[src/rtl/scan_pkg.sv]
// Shared definitions for the digit scan controller.
//   state_t     : scan FSM states
//   NIBBLE_W    : width of one display digit code
//   idx_width   : select width for a given digit count
//   cnt_width   : width of the dwell/blank counter
package scan_pkg;

  localparam int NIBBLE_W = 4;

  typedef enum logic [1:0] {
    IDLE  = 2'd0,
    BLANK = 2'd1,
    SHOW  = 2'd2
  } state_t;

  function automatic int idx_width(int n);
    return (n < 2) ? 1 : $clog2(n);
  endfunction

  // The counter must be able to hold the larger of the two dwell lengths.
  function automatic int cnt_width(int tick_div, int blank_cycles);
    int m;
    m = (tick_div > blank_cycles) ? tick_div : blank_cycles;
    return $clog2(m + 1);
  endfunction

endpackage

[src/rtl/scan_next_sel.sv]
// Rotating priority search for the next enabled digit.
// Ports:
//   cur  : current digit index (search starts at cur+1, modulo NUM_DIGITS)
//   mask : enabled-digit mask
//   next : first enabled index after cur (cur itself if it is the only one)
//   wrap : search went past the top index (next <= cur)
//   none : mask is all zero; next/wrap are meaningless
module scan_next_sel
  import scan_pkg::*;
#(
  parameter int NUM_DIGITS = 6,
  localparam int SEL_W = idx_width(NUM_DIGITS)
) (
  input  logic [SEL_W-1:0]      cur,
  input  logic [NUM_DIGITS-1:0] mask,
  output logic [SEL_W-1:0]      next,
  output logic                  wrap,
  output logic                  none
);

  logic                  found;
  int                    idx;
  logic [NUM_DIGITS-1:0] shifted;

  always_comb begin
    next    = cur;
    found   = 1'b0;
    idx     = 0;
    shifted = '0;
    none    = (mask == '0);
    // k runs to NUM_DIGITS so a lone enabled digit finds itself.
    for (int k = 1; k <= NUM_DIGITS; k++) begin
      idx     = (int'(cur) + k) % NUM_DIGITS;
      shifted = mask >> idx;
      if (!found && shifted[0]) begin
        found = 1'b1;
        next  = SEL_W'(idx);
      end
    end
    wrap = found && (next <= cur);
  end

endmodule

[src/rtl/digit_scan_ctrl.sv]
// Time-multiplexed scan controller for a multi-digit display. Drives the
// select code and enable of a downstream one-hot decoder, plus the nibble for
// the active digit, inserting a blanking gap between digits.
// Ports:
//   clk, rst    : clock (rising edge), async active-high reset
//   run         : 1 = scan, 0 = stop and blank
//   digit_mask  : bit i enables digit i
//   digits_in   : nibble i at [4i+3:4i]
//   sel, en     : decoder select and enable (en high only while showing)
//   digit_out   : nibble of the shown digit, captured on SHOW entry
//   frame_done  : one-cycle pulse when the scan wraps back to a lower index
//
// state | meaning
// IDLE  | not scanning, en low, sel/digit_out hold
// BLANK | en low for BLANK_CYCLES before showing the digit at sel
// SHOW  | en high for TICK_DIV cycles with digit_out latched
module digit_scan_ctrl
  import scan_pkg::*;
#(
  parameter int NUM_DIGITS   = 6,
  parameter int TICK_DIV     = 1000,
  parameter int BLANK_CYCLES = 2,
  localparam int SEL_W = idx_width(NUM_DIGITS),
  localparam int CNT_W = cnt_width(TICK_DIV, BLANK_CYCLES)
) (
  input  logic                           clk,
  input  logic                           rst,
  input  logic                           run,
  input  logic [NUM_DIGITS-1:0]          digit_mask,
  input  logic [NIBBLE_W*NUM_DIGITS-1:0] digits_in,
  output logic [SEL_W-1:0]               sel,
  output logic                           en,
  output logic [NIBBLE_W-1:0]            digit_out,
  output logic                           frame_done
);

  state_t                         state, state_d;
  logic [CNT_W-1:0]               cnt, cnt_d;
  logic [SEL_W-1:0]               sel_d, search_cur, next_sel;
  logic                           en_d, frame_done_d, wrap, none;
  logic [NIBBLE_W-1:0]            digit_d;
  logic [NIBBLE_W*NUM_DIGITS-1:0] nib_shifted;

  // From IDLE the search starts just past the top index, which yields the
  // lowest enabled digit; afterwards it starts from the current digit.
  assign search_cur = (state == IDLE) ? SEL_W'(NUM_DIGITS - 1) : sel;

  scan_next_sel #(.NUM_DIGITS(NUM_DIGITS)) u_next_sel (
    .cur  (search_cur),
    .mask (digit_mask),
    .next (next_sel),
    .wrap (wrap),
    .none (none)
  );

  assign nib_shifted = digits_in >> (NIBBLE_W * int'(sel));

  always_ff @(posedge clk or posedge rst) begin
    if (rst) begin
      state      <= IDLE;
      cnt        <= '0;
      sel        <= '0;
      en         <= 1'b0;
      digit_out  <= '0;
      frame_done <= 1'b0;
    end else begin
      state      <= state_d;
      cnt        <= cnt_d;
      sel        <= sel_d;
      en         <= en_d;
      digit_out  <= digit_d;
      frame_done <= frame_done_d;
    end
  end

  always_comb begin
    state_d      = state;
    cnt_d        = cnt;
    sel_d        = sel;
    en_d         = 1'b0;
    digit_d      = digit_out;
    frame_done_d = 1'b0;
    if (!run) begin
      state_d = IDLE;
      cnt_d   = '0;
    end else begin
      case (state)
        IDLE: begin
          if (!none) begin
            sel_d   = next_sel;
            cnt_d   = '0;
            state_d = BLANK;
          end
        end
        BLANK: begin
          if (cnt == CNT_W'(BLANK_CYCLES - 1)) begin
            state_d = SHOW;
            en_d    = 1'b1;
            digit_d = nib_shifted[NIBBLE_W-1:0];
            cnt_d   = '0;
          end else begin
            cnt_d = cnt + 1'b1;
          end
        end
        SHOW: begin
          en_d = 1'b1;
          if (cnt == CNT_W'(TICK_DIV - 1)) begin
            en_d  = 1'b0;
            cnt_d = '0;
            // Mask is only consulted here, so a digit masked mid-dwell
            // still finishes its full dwell.
            if (none) begin
              state_d = IDLE;
            end else begin
              sel_d        = next_sel;
              state_d      = BLANK;
              frame_done_d = wrap;
            end
          end else begin
            cnt_d = cnt + 1'b1;
          end
        end
        default: begin
          state_d = IDLE;
          cnt_d   = '0;
        end
      endcase
    end
  end

endmodule
[config.mk]
export PLATFORM = asap7
export DESIGN_NAME = digit_scan_ctrl
export DESIGN_NICKNAME = d
export VERILOG_FILES = /design/src/rtl/scan_pkg.sv /design/src/rtl/scan_next_sel.sv /design/src/rtl/digit_scan_ctrl.sv
export SDC_FILE = /design/constraint.sdc
export NUM_CORES = 1
export LEC_CHECK = 0
export BUFFER_PORTS_ARGS = -buffer_cell BUFx2_ASAP7_75t_R
export CAP_MARGIN = 20
export CORE_MARGIN = 0.75
export CORE_UTILIZATION = 45
export CORNER = WC
export CTS_CLUSTER_DIAMETER = 5
export DETAILED_ROUTE_END_ITERATION = 8
export PLACE_DENSITY = 0.67
export SKIP_CTS_REPAIR_TIMING = 1
export SYNTH_ARGS = -nofsm -noshare
export SYNTH_HDL_FRONTEND = slang
export SYNTH_SLANG_ARGS = --single-unit
[constraint.sdc]
# times in ps, capacitances in fF
create_clock -name clk -period 880 [get_ports clk]
set_input_delay 132 -clock clk [delete_from_list [all_inputs] [get_ports clk]]
set_output_delay 132 -clock clk [all_outputs]
set_load 10 [all_outputs]
==> results.md, run 1 <==
* Syn Inst Count at 283
* Die Span X at 10.2 um
* DR vias/cell at between 7 and 8
* Syn_area_per_cell at around 0.12 um2
* WHS Path Cells at 1
* Pre-CTS setup slack at 114 ps
* Status: finished, final reports clean
* Share of layout cells above drive strength 1 at between 30% and 40%
* Total of max-cap violations at 0
* M4 WL at around 65 um
* Core Footprint at 75.1 um2
* Clk sinks at 21
* # diodes at 0
* Detailed Place HPWL at between 500 and 600 um
* Leakage at around 380 nW
* CTS tree: done
* Post-DRT Antenna Nets at 0
* Worst path most repeated cell: AND3x2
* Number of remaining DRC errors at 0
* Post-synth top flop: DFFASRHQNx1
* Placed cell areas at between 30 and 40 um2
* Top Metal Used: M5
* DRT M2 WL at roughly 270 um
* Total wire length at slightly above 700 um
* Gr usage total at a little under 9%
* Final Max Slew Viols at 0
* Vias in the first global route at between 2k and 3k
* R2r endpoint: cnt[9]$_DFFE_PP0P_
* Post-route cell area at approximately 38 um2
* Via count of the routed design at about 2.9k
* DRT iter0 DRCs at a little over 70
* Final #Nets at around 370
* Peak VDD IR at between 1500 and 2000 uV
* Synth top area share at between 20% and 30%
* Synth unique cells at 48
* Crit path time final at slightly below 800 ps
* Hold path startpoint: cnt[7]$_DFFE_PP0P_
* Pint at approximately 0.00013 W
* CP max stage cell: DFFASRHQNx1
* Worst min path class: flip-flop to flip-flop
* Post-synth top area cell: DFFASRHQNx1
* Wire length on M3 at 345 um
* Endpoint class of the critical path: flip-flop
* Reg2reg start: sel[0]$_DFFE_PP0P_
* Arrival @ worst endpoint at around 830 ps
* Delay-heaviest family, CP: simple AND/OR/NAND/NOR gates
* Slew headroom at 45.6%
* CP max stage delay at between 150 and 200 ps
* Switching pwr at roughly 0.00014 W
* IO Count at 42
* Sw Share at a little over 50%
* Count leader, synth: INVx1
* Required @ worst endpoint at roughly 930 ps
* Filler instances at between 400 and 500
* Startpoint types: flip-flop
* Grt ovf at 0
* Area delta synth->final at 11.6%
* Sequential share of power at between 15 and 20%
* Synthesis-stage register bit count at 21
* Final setup fails at 0
* Final worst slack at 107 ps
* Peak Freq at between 1 and 1.5 GHz
* Hold path endpoint: cnt[7]$_DFFE_PP0P_
* WP buf/inv at 1
* Post-synth top cells: INVx1 (28), AO21x1 (24), AND2x2 (22)
* Die Height at between 10 and 15 um
* CP max FO at 22
* CTS Root Cell: BUFx2
* Combinational power share at approximately 80%
* RePlAce Congestion at roughly 0.53
* Unrepaired setup endpoints after global routing: no
* Clock Power Share at under 10%
* Setup CP Type: flip-flop to flip-flop
* Post-synthesis sequential area ratio at 23.2%
* Post-Syn Area at roughly 34 um2
* Final hold violation count at 0
* First-pass GRT wire length at 1150 um
* R2R depth at 10
* Power per Cell Area at about 7000 mW/mm2
* Worst-path clk slew at 62 ps
* Clock skew at between 10 and 15 ps
* Worst reg2reg setup slack at between 100 and 150 ps
* Fin Setup TNS at 0 ps
* YS warnings at 1
* Worst-margin pin slew at ~170 ps
* Clock Latency Late Sink at roughly 73 ps
* Async SR Flop Fraction at 100%
* Port Buffers at 41
* FP Rows at 32
* Final Cycle Share at 87.8%
* Top post-synthesis cells by area: DFFASRHQNx1 (23%), AO21x1 (6.1%), AND2x2 (5.6%)
* H-tree levels at 1
* Die ar. at around 100 um2
* Largest net degree at the start of global routing at 23
* Clk buf depth at 2
* First-pass DRT Iterations at 4
* Clock buffer count from CTS at 3
* CP cell instances: INVx3 > AO32x1 > OR2x4 > AO211x2 > AND4x1 > AND3x2 > AND3x2 > OR3x1 > XOR2x1 > OA21x2
* Drt wl/cell at about 1.8 um
* Initial core utilization at 45.7%
-- power by group through the flow --
stage                Clock, W  Sequential [W]  Combinational, W
floorplan                   0       0.0000336          0.000210
global route        0.0000143       0.0000412          0.000223
detailed placement          0       0.0000408          0.000211
finish              0.0000134       0.0000402          0.000213
CTS                 0.0000137       0.0000401          0.000212
global placement            0       0.0000405          0.000211
-- state kept, by name (all words and copies together) (netlist names) --
name,cells
state,2
digit_out,4
cnt,10
sel,3
en,1
frame_done,1
-- area by class of cell --
type	count	area (um2)	area share [%]
tie	21	0.919	2.40
timing repair buffer	45	3.28	8.57
inverter	31	1.44	3.77
clock buffer	4	0.423	1.10
multi-input combinational	211	22.4	58.5
tap	64	1.87	4.87
sequential	21	7.96	20.8
-- cells by family after synthesis --
kind of cell / Yosys count / share of synthesized area (%)
flops: 21 / 23.2
other cells: 1 / 0.127
xor+xnor: 3 / 1.49
buf+inv: 50 / 11.4
compound gates: 96 / 32.6
simple gates: 112 / 31.2
-- worst reg2reg max path: cells and delay by family (launching register included) --
| kind | cells | stage delay, ps |
|---|---|---|
| XOR/XNOR | 1 | 34 |
| flip-flops | 1 | 155 |
| AND/OR/NAND/NOR | 5 | 332 |
| AO/OA/AOI/OAI | 3 | 159 |
| buffers and inverters | 1 | 74 |
-- per-layer routing --
layer,up-vias,global-route usage (%)
M1,1091,-
M2,1550,21.2
M3,179,17.2
M4,33,1.04
M5,0,2.38
M6,0,0
M7,-,0
-- per-stage QoR --
step                      power [W]  util [%]  hold WS, ps  cells
after global routing       0.000278      51.0          101    397
final                      0.000267      51.0         96.9    397
after floorplan            0.000244         -         91.1    303
after CTS                  0.000266      51.0         97.0    397
after detailed placement   0.000252      50.4         98.7    393
after global placement     0.000252      50.4         99.3    393
-- worst max-delay path by stage --
stage                     cells after the start                  to          startpoint
after floorplan                              11  cnt[5]$_DFFE_PP0P_  sel[1]$_DFFE_PP0P_
after global placement                       10  cnt[9]$_DFFE_PP0P_  sel[0]$_DFFE_PP0P_
after detailed placement                     10  cnt[9]$_DFFE_PP0P_  sel[0]$_DFFE_PP0P_
after CTS                                    10  cnt[9]$_DFFE_PP0P_  sel[0]$_DFFE_PP0P_
after global routing                         10  cnt[9]$_DFFE_PP0P_  sel[0]$_DFFE_PP0P_
final                                        10  cnt[9]$_DFFE_PP0P_  sel[0]$_DFFE_PP0P_
-- cell usage in the layout, fill, tap and decap left out, types with 2 or more instances in the layout --
cell type | synthesis | final
OA21x2 | 17 | 17
AND4x1 | 8 | 8
DFFASRHQNx1 | 21 | 21
TIEHIx1 | 1 | 21
AOI21x1 | 7 | 7
AO32x1 | 10 | 10
AO211x2 | 3 | 3
AND5x1 | 2 | 2
NAND2x1 | 18 | 18
AND3x2 | 2 | 2
AND3x1 | 7 | 7
OR4x1 | 9 | 9
OR5x1 | 2 | 2
OR2x2 | 11 | 11
OAI21x1 | 15 | 15
NAND3x1 | 3 | 3
NOR2x1 | 9 | 9
AOI22x1 | 2 | 2
OA211x2 | 8 | 8
OR3x1 | 12 | 12
BUFx2 | 5 | 48
AO22x1 | 3 | 3
AND2x2 | 22 | 22
AO21x1 | 24 | 24
INVx1 | 28 | 28
Power figures use the tool's default switching activity.
==> run 2: changes to the inputs <==
PLACE_DENSITY = 0.74   (was 0.67)
==> results.md, run 2 (synthesized netlist as in run 1, its figures left out) <==
* Footprint of the multi-input gates at 22.4 um2 (unchanged)
* IO Count at 42 (unchanged)
* Final Max Slew Viols at 0 (unchanged)
* CP max FO at 22 (unchanged)
* Most frequent cells in the layout: BUFx2 (49), INVx1 (28), AO21x1 (24), AND2x2 (22)
* Fin Setup TNS at 0 ps (unchanged)
* First-pass GRT wire length at 1150 um (-0.26%)
* Largest net degree at the start of global routing at 23 (unchanged)
* Total of max-cap violations at 0 (unchanged)
* CP max stage delay at 155 ps (about the same)
* Worst reg2reg setup slack at 96 ps (-12 ps)
* FP Rows at 32 (unchanged)
* Detailed Place HPWL at 543 um (-2.4%)
* Final #Nets at 367 (unchanged)
* Initial core utilization at 45.7% (unchanged)
* Peak VDD IR at 1700 uV (+2.8%)
* Grt ovf at 0 (unchanged)
* CP max stage cell: DFFASRHQNx1
* DRT iter0 DRCs at 61 (-15%)
* Via count of the routed design at 2828 (-0.88%)
* WHS at 97.6 ps (+0.745 ps)
* Setup CP Type: flip-flop to flip-flop
* Peak Freq at 1.27 GHz (-1.5%)
* Post-DRT Antenna Nets at 0 (unchanged)
* CTS Root Cell: BUFx2
* DR vias/cell at 7.12 (-0.88%)
* Clock buffer count from CTS at 3 (unchanged)
* Slew headroom at 41.6% (-3.9 points)
* R2R depth at 10 (unchanged)
* Number of remaining DRC errors at 0 (unchanged)
* Startpoint types: flip-flop
* CTS tree: done
* Clock Latency Late Sink at 72 ps (about the same)
* Port Buffers at 41 (unchanged)
* Final setup fails at 0 (unchanged)
* Max FFs per register at 10 (unchanged)
* Worst-path clk slew at 61 ps (about the same)
* Hold path startpoint: cnt[7]$_DFFE_PP0P_
* Required @ worst endpoint at 922 ps (-12 ps)
* Drt wl/cell at 1.74 um (-2.1%)
* Final Cycle Share at 89.1% (+1.3 points)
* Status: finished, final reports clean
* Hold path endpoint: cnt[7]$_DFFE_PP0P_
* Area delta synth->final at 11.2%
* Pwr Total at 0.000263 W (-1.3%)
* Crit path time final at 784 ps (+11.9 ps)
* Worst-margin pin slew at 187 ps (+12.6 ps)
* Worst min path class: flip-flop to flip-flop
* Arrival @ worst endpoint at 827 ps (about the same)
* Unrepaired setup endpoints after global routing: no
* Vias in the first global route at 2629 (+3.6%)
* Core Footprint at 75.1 um2 (unchanged)
* Final hold violation count at 0 (unchanged)
* RePlAce Congestion at 0.576 (+8.4%)
* Clk sinks at 21 (unchanged)
* Filler instances at 416 (-0.48%)
* Clk buf depth at 2 (unchanged)
* Gr usage total at 8.53% (-0.13 points)
* Power per Cell Area at 6900 mW/mm2 (-1.0%)
* R2r endpoint: cnt[9]$_DFFE_PP0P_
* First-pass DRT Iterations at 4 (unchanged)
* Sequential cell area at 7.96 um2 (unchanged)
* CP cell instances: INVx3 > AO32x1 > OR2x4 > AO211x2 > AND4x1 > AND3x2 > AND3x2 > OR3x1 > XOR2x1 > OA21x2
* Reg2reg start: sel[0]$_DFFE_PP0P_
* Leakage at 374 nW (-0.87%)
* Share of layout cells above drive strength 1 at 37.8% (unchanged)
* Worst path most repeated cell: AND3x2
* Most common cell after layout, fill and taps aside: BUFx2
* Die Height at 10.2 um (unchanged)
* # diodes at 0 (unchanged)
* WHS Path Cells at 1 (unchanged)
* Clock skew at 10.5 ps (+0.354 ps)
* Die ar. at 105 um2 (unchanged)
* Largest register by flop count: cnt
* H-tree levels at 1 (unchanged)
* Endpoint class of the critical path: flip-flop
* Fin util at 50.8% (-0.17 points)
* Total wire length at 689 um (-2.1%)
* Die Span X at 10.2 um (unchanged)
* Biggest regs: cnt: 10 flops, digit_out: 4 flops, sel: 3 flops
-- run 2: per-stage QoR --
step / setup WS, ps / instance area [um2] / instances
floorplan: 230 / 35.2 / 303
global placement: 128 / 37.9 / 393
detailed placement: 119 / 37.9 / 393
CTS: 109 / 38.2 / 397
global route: 81.8 / 38.2 / 397
finish: 95.6 / 38.2 / 397
-- run 2: how the worst max path moves through the flow --
stage	to	start	slack [ps]
final	cnt[9]$_DFFE_PP0P_	sel[0]$_DFFE_PP0P_	96
after global placement	cnt[9]$_DFFE_PP0P_	sel[0]$_DFFE_PP0P_	128
after detailed placement	cnt[9]$_DFFE_PP0P_	sel[0]$_DFFE_PP0P_	119
after global routing	cnt[9]$_DFFE_PP0P_	sel[0]$_DFFE_PP0P_	82
after CTS	cnt[9]$_DFFE_PP0P_	sel[0]$_DFFE_PP0P_	109
after floorplan	cnt[5]$_DFFE_PP0P_	sel[1]$_DFFE_PP0P_	230
-- run 2: power by group --
| part | total [W] | switching [W] | internal, W | leakage (nW) |
|---|---|---|---|---|
| logic | 0.000212 | 0.000118 | 0.0000942 | 326 |
| registers | 0.0000407 | 0.0000132 | 0.0000275 | 43.9 |
| clock network | 0.0000104 | 0.00000675 | 0.00000361 | 3.77 |
| total | 0.000263 | 0.000138 | 0.000125 | 374 |
-- run 2: routing by layer --
layer / GRT usage (%) / vias to the layer above / routed length [um]
M7: 0 / - / 0
M2: 19.7 / 1503 / 244
M5: 2.67 / 0 / 24
M6: 0 / 0 / 0
M3: 17.3 / 202 / 336
M1: - / 1092 / -
M4: 1.68 / 31 / 84
-- run 2: cell type report --
cell class                      count  share of cell area [%]
Timing Repair Buffer               45                    8.60
Tie cell                           21                    2.41
Inverter                           31                    3.78
Clock buffer                        4                   0.764
Sequential cell                    21                    20.9
Tap cell                           64                    4.89
Multi-Input combinational cell    211                    58.7
-- run 2: critical path, delay by kind of cell, from the launching register on --
kind                      cells  cell delay [ps]
AOI/OAI and AO/OA             3              154
and+or+nand+nor               5              330
xor gates and xnor gates      1               34
DFF                           1              155
buffers and inverters         1               74
==> run 3: changes to the inputs <==
ABC_AREA = 1   (was default)
==> results.md, run 3 <==
* Syn Inst Count at 280 (-1.1%)
* Power per Cell Area at 6700 mW/mm2 (-3.0%)
* Worst-path clk slew at 56 ps (-5 ps)
* Async SR Flop Fraction at 100% (unchanged)
* Core Footprint at 71.4 um2 (-4.9%)
* WP buf/inv at 1 (unchanged)
* Most common cell after layout, fill and taps aside: BUFx2
* Synthesis-stage register bit count at 21 (unchanged)
* Reg2reg start: sel[1]$_DFFE_PP0P_
* Clk buf depth at 2 (unchanged)
* Unrepaired setup endpoints after global routing: no
* Clk sinks at 21 (unchanged)
* Filler instances at 419 (+0.72%)
* Syn_area_per_cell at 0.118 um2 (-2.9%)
* Post-Syn Area at 33.0 um2 (-4.0%)
* Worst reg2reg setup slack at 144 ps (+48 ps)
* CTS Root Cell: BUFx2
* Area delta synth->final at 15.6%
* R2r endpoint: cnt[7]$_DFFE_PP0P_
* Setup CP Type: flip-flop to flip-flop
* Biggest regs: cnt: 10 flops, digit_out: 4 flops, sel: 3 flops
* Crit path capture: cnt[7]$_DFFE_PP0P_
* Clock skew at 8.00 ps (-2.51 ps)
* DRT iter0 DRCs at 48 (-21%)
* Gr usage total at 7.37% (-1.2 points)
* Most frequent cells in the layout: BUFx2 (47), INVx1 (35), NAND2x1 (33), OAI21x1 (24)
* Final setup fails at 0 (unchanged)
* WP depth at 11 (+1)
* Post-synth top cells: INVx1 (35), NAND2x1 (33), OAI21x1 (24)
* Worst Setup SP: sel[1]$_DFFE_PP0P_
* Count leader, synth: INVx1
* Post-synth top area cell: DFFASRHQNx1
* Die ar. at 101 um2 (-3.4%)
* Initial core utilization at 46.1% (+0.47 points)
* Synth top area share at 24.2% (+0.95 points)
* Final hold violation count at 0 (unchanged)
* Largest net degree at the start of global routing at 22 (-4.3%)
* Arrival @ worst endpoint at 773 ps (-54 ps)
* Via count of the routed design at 2493 (-12%)
* Grt ovf at 0 (unchanged)
* Number of remaining DRC errors at 0 (unchanged)
* Worst min path class: flip-flop to flip-flop
* Endpoint class of the critical path: flip-flop
* Delay-heaviest family, CP: simple AND/OR/NAND/NOR gates
* First-pass GRT wire length at 997 um (-13%)
* Peak VDD IR at 1850 uV (+9.0%)
* Drt wl/cell at 1.45 um (-16%)
* CP cell instances: AOI21x1 > NAND2x2 > NOR2x1 > OAI21x1 > NOR2x2 > INVx2 > OAI21x1 > NOR2x2 > NAND3x2 > OR5x1 > OAI22x1
* H-tree levels at 1 (unchanged)
* WHS at 87.5 ps (-10.1 ps)
* Clock Latency Late Sink at 69 ps (-3 ps)
* Port Buffers at 41 (unchanged)
* Share of layout cells above drive strength 1 at 32.3% (-5.5 points)
* CP max stage cell: DFFASRHQNx1
* Worst-margin pin slew at 164 ps (-22.4 ps)
* Final Cycle Share at 83.7% (-5.4 points)
* R2R depth at 11 (+1)
* Synth unique cells at 36 (-25%)
* Peak Freq at 1.36 GHz (+6.5%)
* Detailed Place HPWL at 479 um (-12%)
* Final Max Slew Viols at 0 (unchanged)
* YS warnings at 1 (unchanged)
* Startpoint types: flip-flop
* Total of max-cap violations at 0 (unchanged)
* Die Span X at 10.1 um (-1.7%)
* Post-synthesis sequential area ratio at 24.2% (+0.95 points)
* RePlAce Congestion at 0.545 (-5.4%)
* Total wire length at 579 um (-16%)
* IO Count at 42 (unchanged)
* Required @ worst endpoint at 916 ps (-6 ps)
* Top post-synthesis cells by area: DFFASRHQNx1 (24%), NAND2x1 (8.8%), OAI21x1 (8.5%)
* Leakage at 375 nW (+0.31%)
* CTS tree: done
* Die Height at 10.1 um (-1.7%)
* DR vias/cell at 6.25 (-12%)
* Post-DRT Antenna Nets at 0 (unchanged)
* Max FFs per register at 10 (unchanged)
* Clock buffer count from CTS at 3 (unchanged)
* Vias in the first global route at 2391 (-9.1%)
* First-pass DRT Iterations at 2 (-2)
* CP max stage delay at 153 ps (-2 ps)
* CP max FO at 10 (-55%)
* Slew headroom at 48.6% (+7.0 points)
* Hold path startpoint: cnt[5]$_DFFE_PP0P_
* FP Rows at 31 (-3.1%)
* Post-synth top flop: DFFASRHQNx1
* Largest register by flop count: cnt
* Final #Nets at 371 (+1.1%)
* Fin Setup TNS at 0 ps (unchanged)
* Crit path time final at 736 ps (-47.9 ps)
* Status: finished, final reports clean
* # diodes at 0 (unchanged)
==> run 3: layout make-up <==
class / count / area, um2 / area share (%)
clock buffers: 4 / 0.292 / 0.766
well taps: 62 / 1.81 / 4.75
repair buffers: 43 / 3.13 / 8.23
tie cells: 21 / 0.919 / 2.41
multi-input cells: 206 / 22.0 / 57.7
inverters: 42 / 2.00 / 5.25
flip-flops and latches: 21 / 7.96 / 20.9
==> run 3: how the worst min path moves through the flow <==
stage | to | slack [ps] | cells past startpoint
CTS | cnt[5]$_DFFE_PP0P_ | 88 | 1
global placement | cnt[6]$_DFFE_PP0P_ | 88 | 1
global route | cnt[5]$_DFFE_PP0P_ | 93 | 1
detailed placement | cnt[5]$_DFFE_PP0P_ | 89 | 1
finish | cnt[5]$_DFFE_PP0P_ | 87 | 1
floorplan | cnt[5]$_DFFE_PP0P_ | 83 | 1
==> run 3: where the power goes <==
part           leakage (nW)  internal [W]  switching (W)
clock network          3.77    0.00000361     0.00000641
registers              43.6     0.0000250     0.00000851
logic                   327     0.0000759       0.000135
==> run 3: logic make-up (layout without fill, tap and decap cells) <==
kind of cell           count (synthesis)  after routing  synth area share (%)
AND/OR/NAND/NOR                      118            118                  36.4
other                                  1             21                 0.133
XOR/XNOR                               4              4                  1.99
flip-flops                            21             21                  24.2
AO/OA/AOI/OAI                         84             84                  28.3
buffers and inverters                 52             89                  9.03
==> run 3: per-stage QoR <==
stage | setup WS, ps | std cells | util (%) | power [W] | cell area (um2)
3_5_place_dp | 153 | 395 | 52.9 | 0.000246 | 37.8
5_1_grt | 116 | 399 | 53.3 | 0.000268 | 38.1
2_1_floorplan | 227 | 300 | - | 0.000227 | 33.8
3_3_place_gp | 163 | 395 | 52.9 | 0.000244 | 37.8
6_report | 144 | 399 | 53.3 | 0.000255 | 38.1
4_1_cts | 146 | 399 | 53.3 | 0.000256 | 38.1
==> run 3: per-layer routing <==
layer,routed length (um),GRT usage (%),share of wire [%]
M6,0,0,0
M2,232,17.5,40
M4,37,1.02,6.4
M3,294,15.6,51
M5,14,1.52,2.4
M7,0,0,0
==> run 3: worst reg2reg max path: cells and delay by family (launching register included) <==
kind / cells / stage delay [ps]
AND/OR/NAND/NOR: 6 / 330
AO/OA/AOI/OAI: 4 / 201
flip-flops: 1 / 153
buffers and inverters: 1 / 22
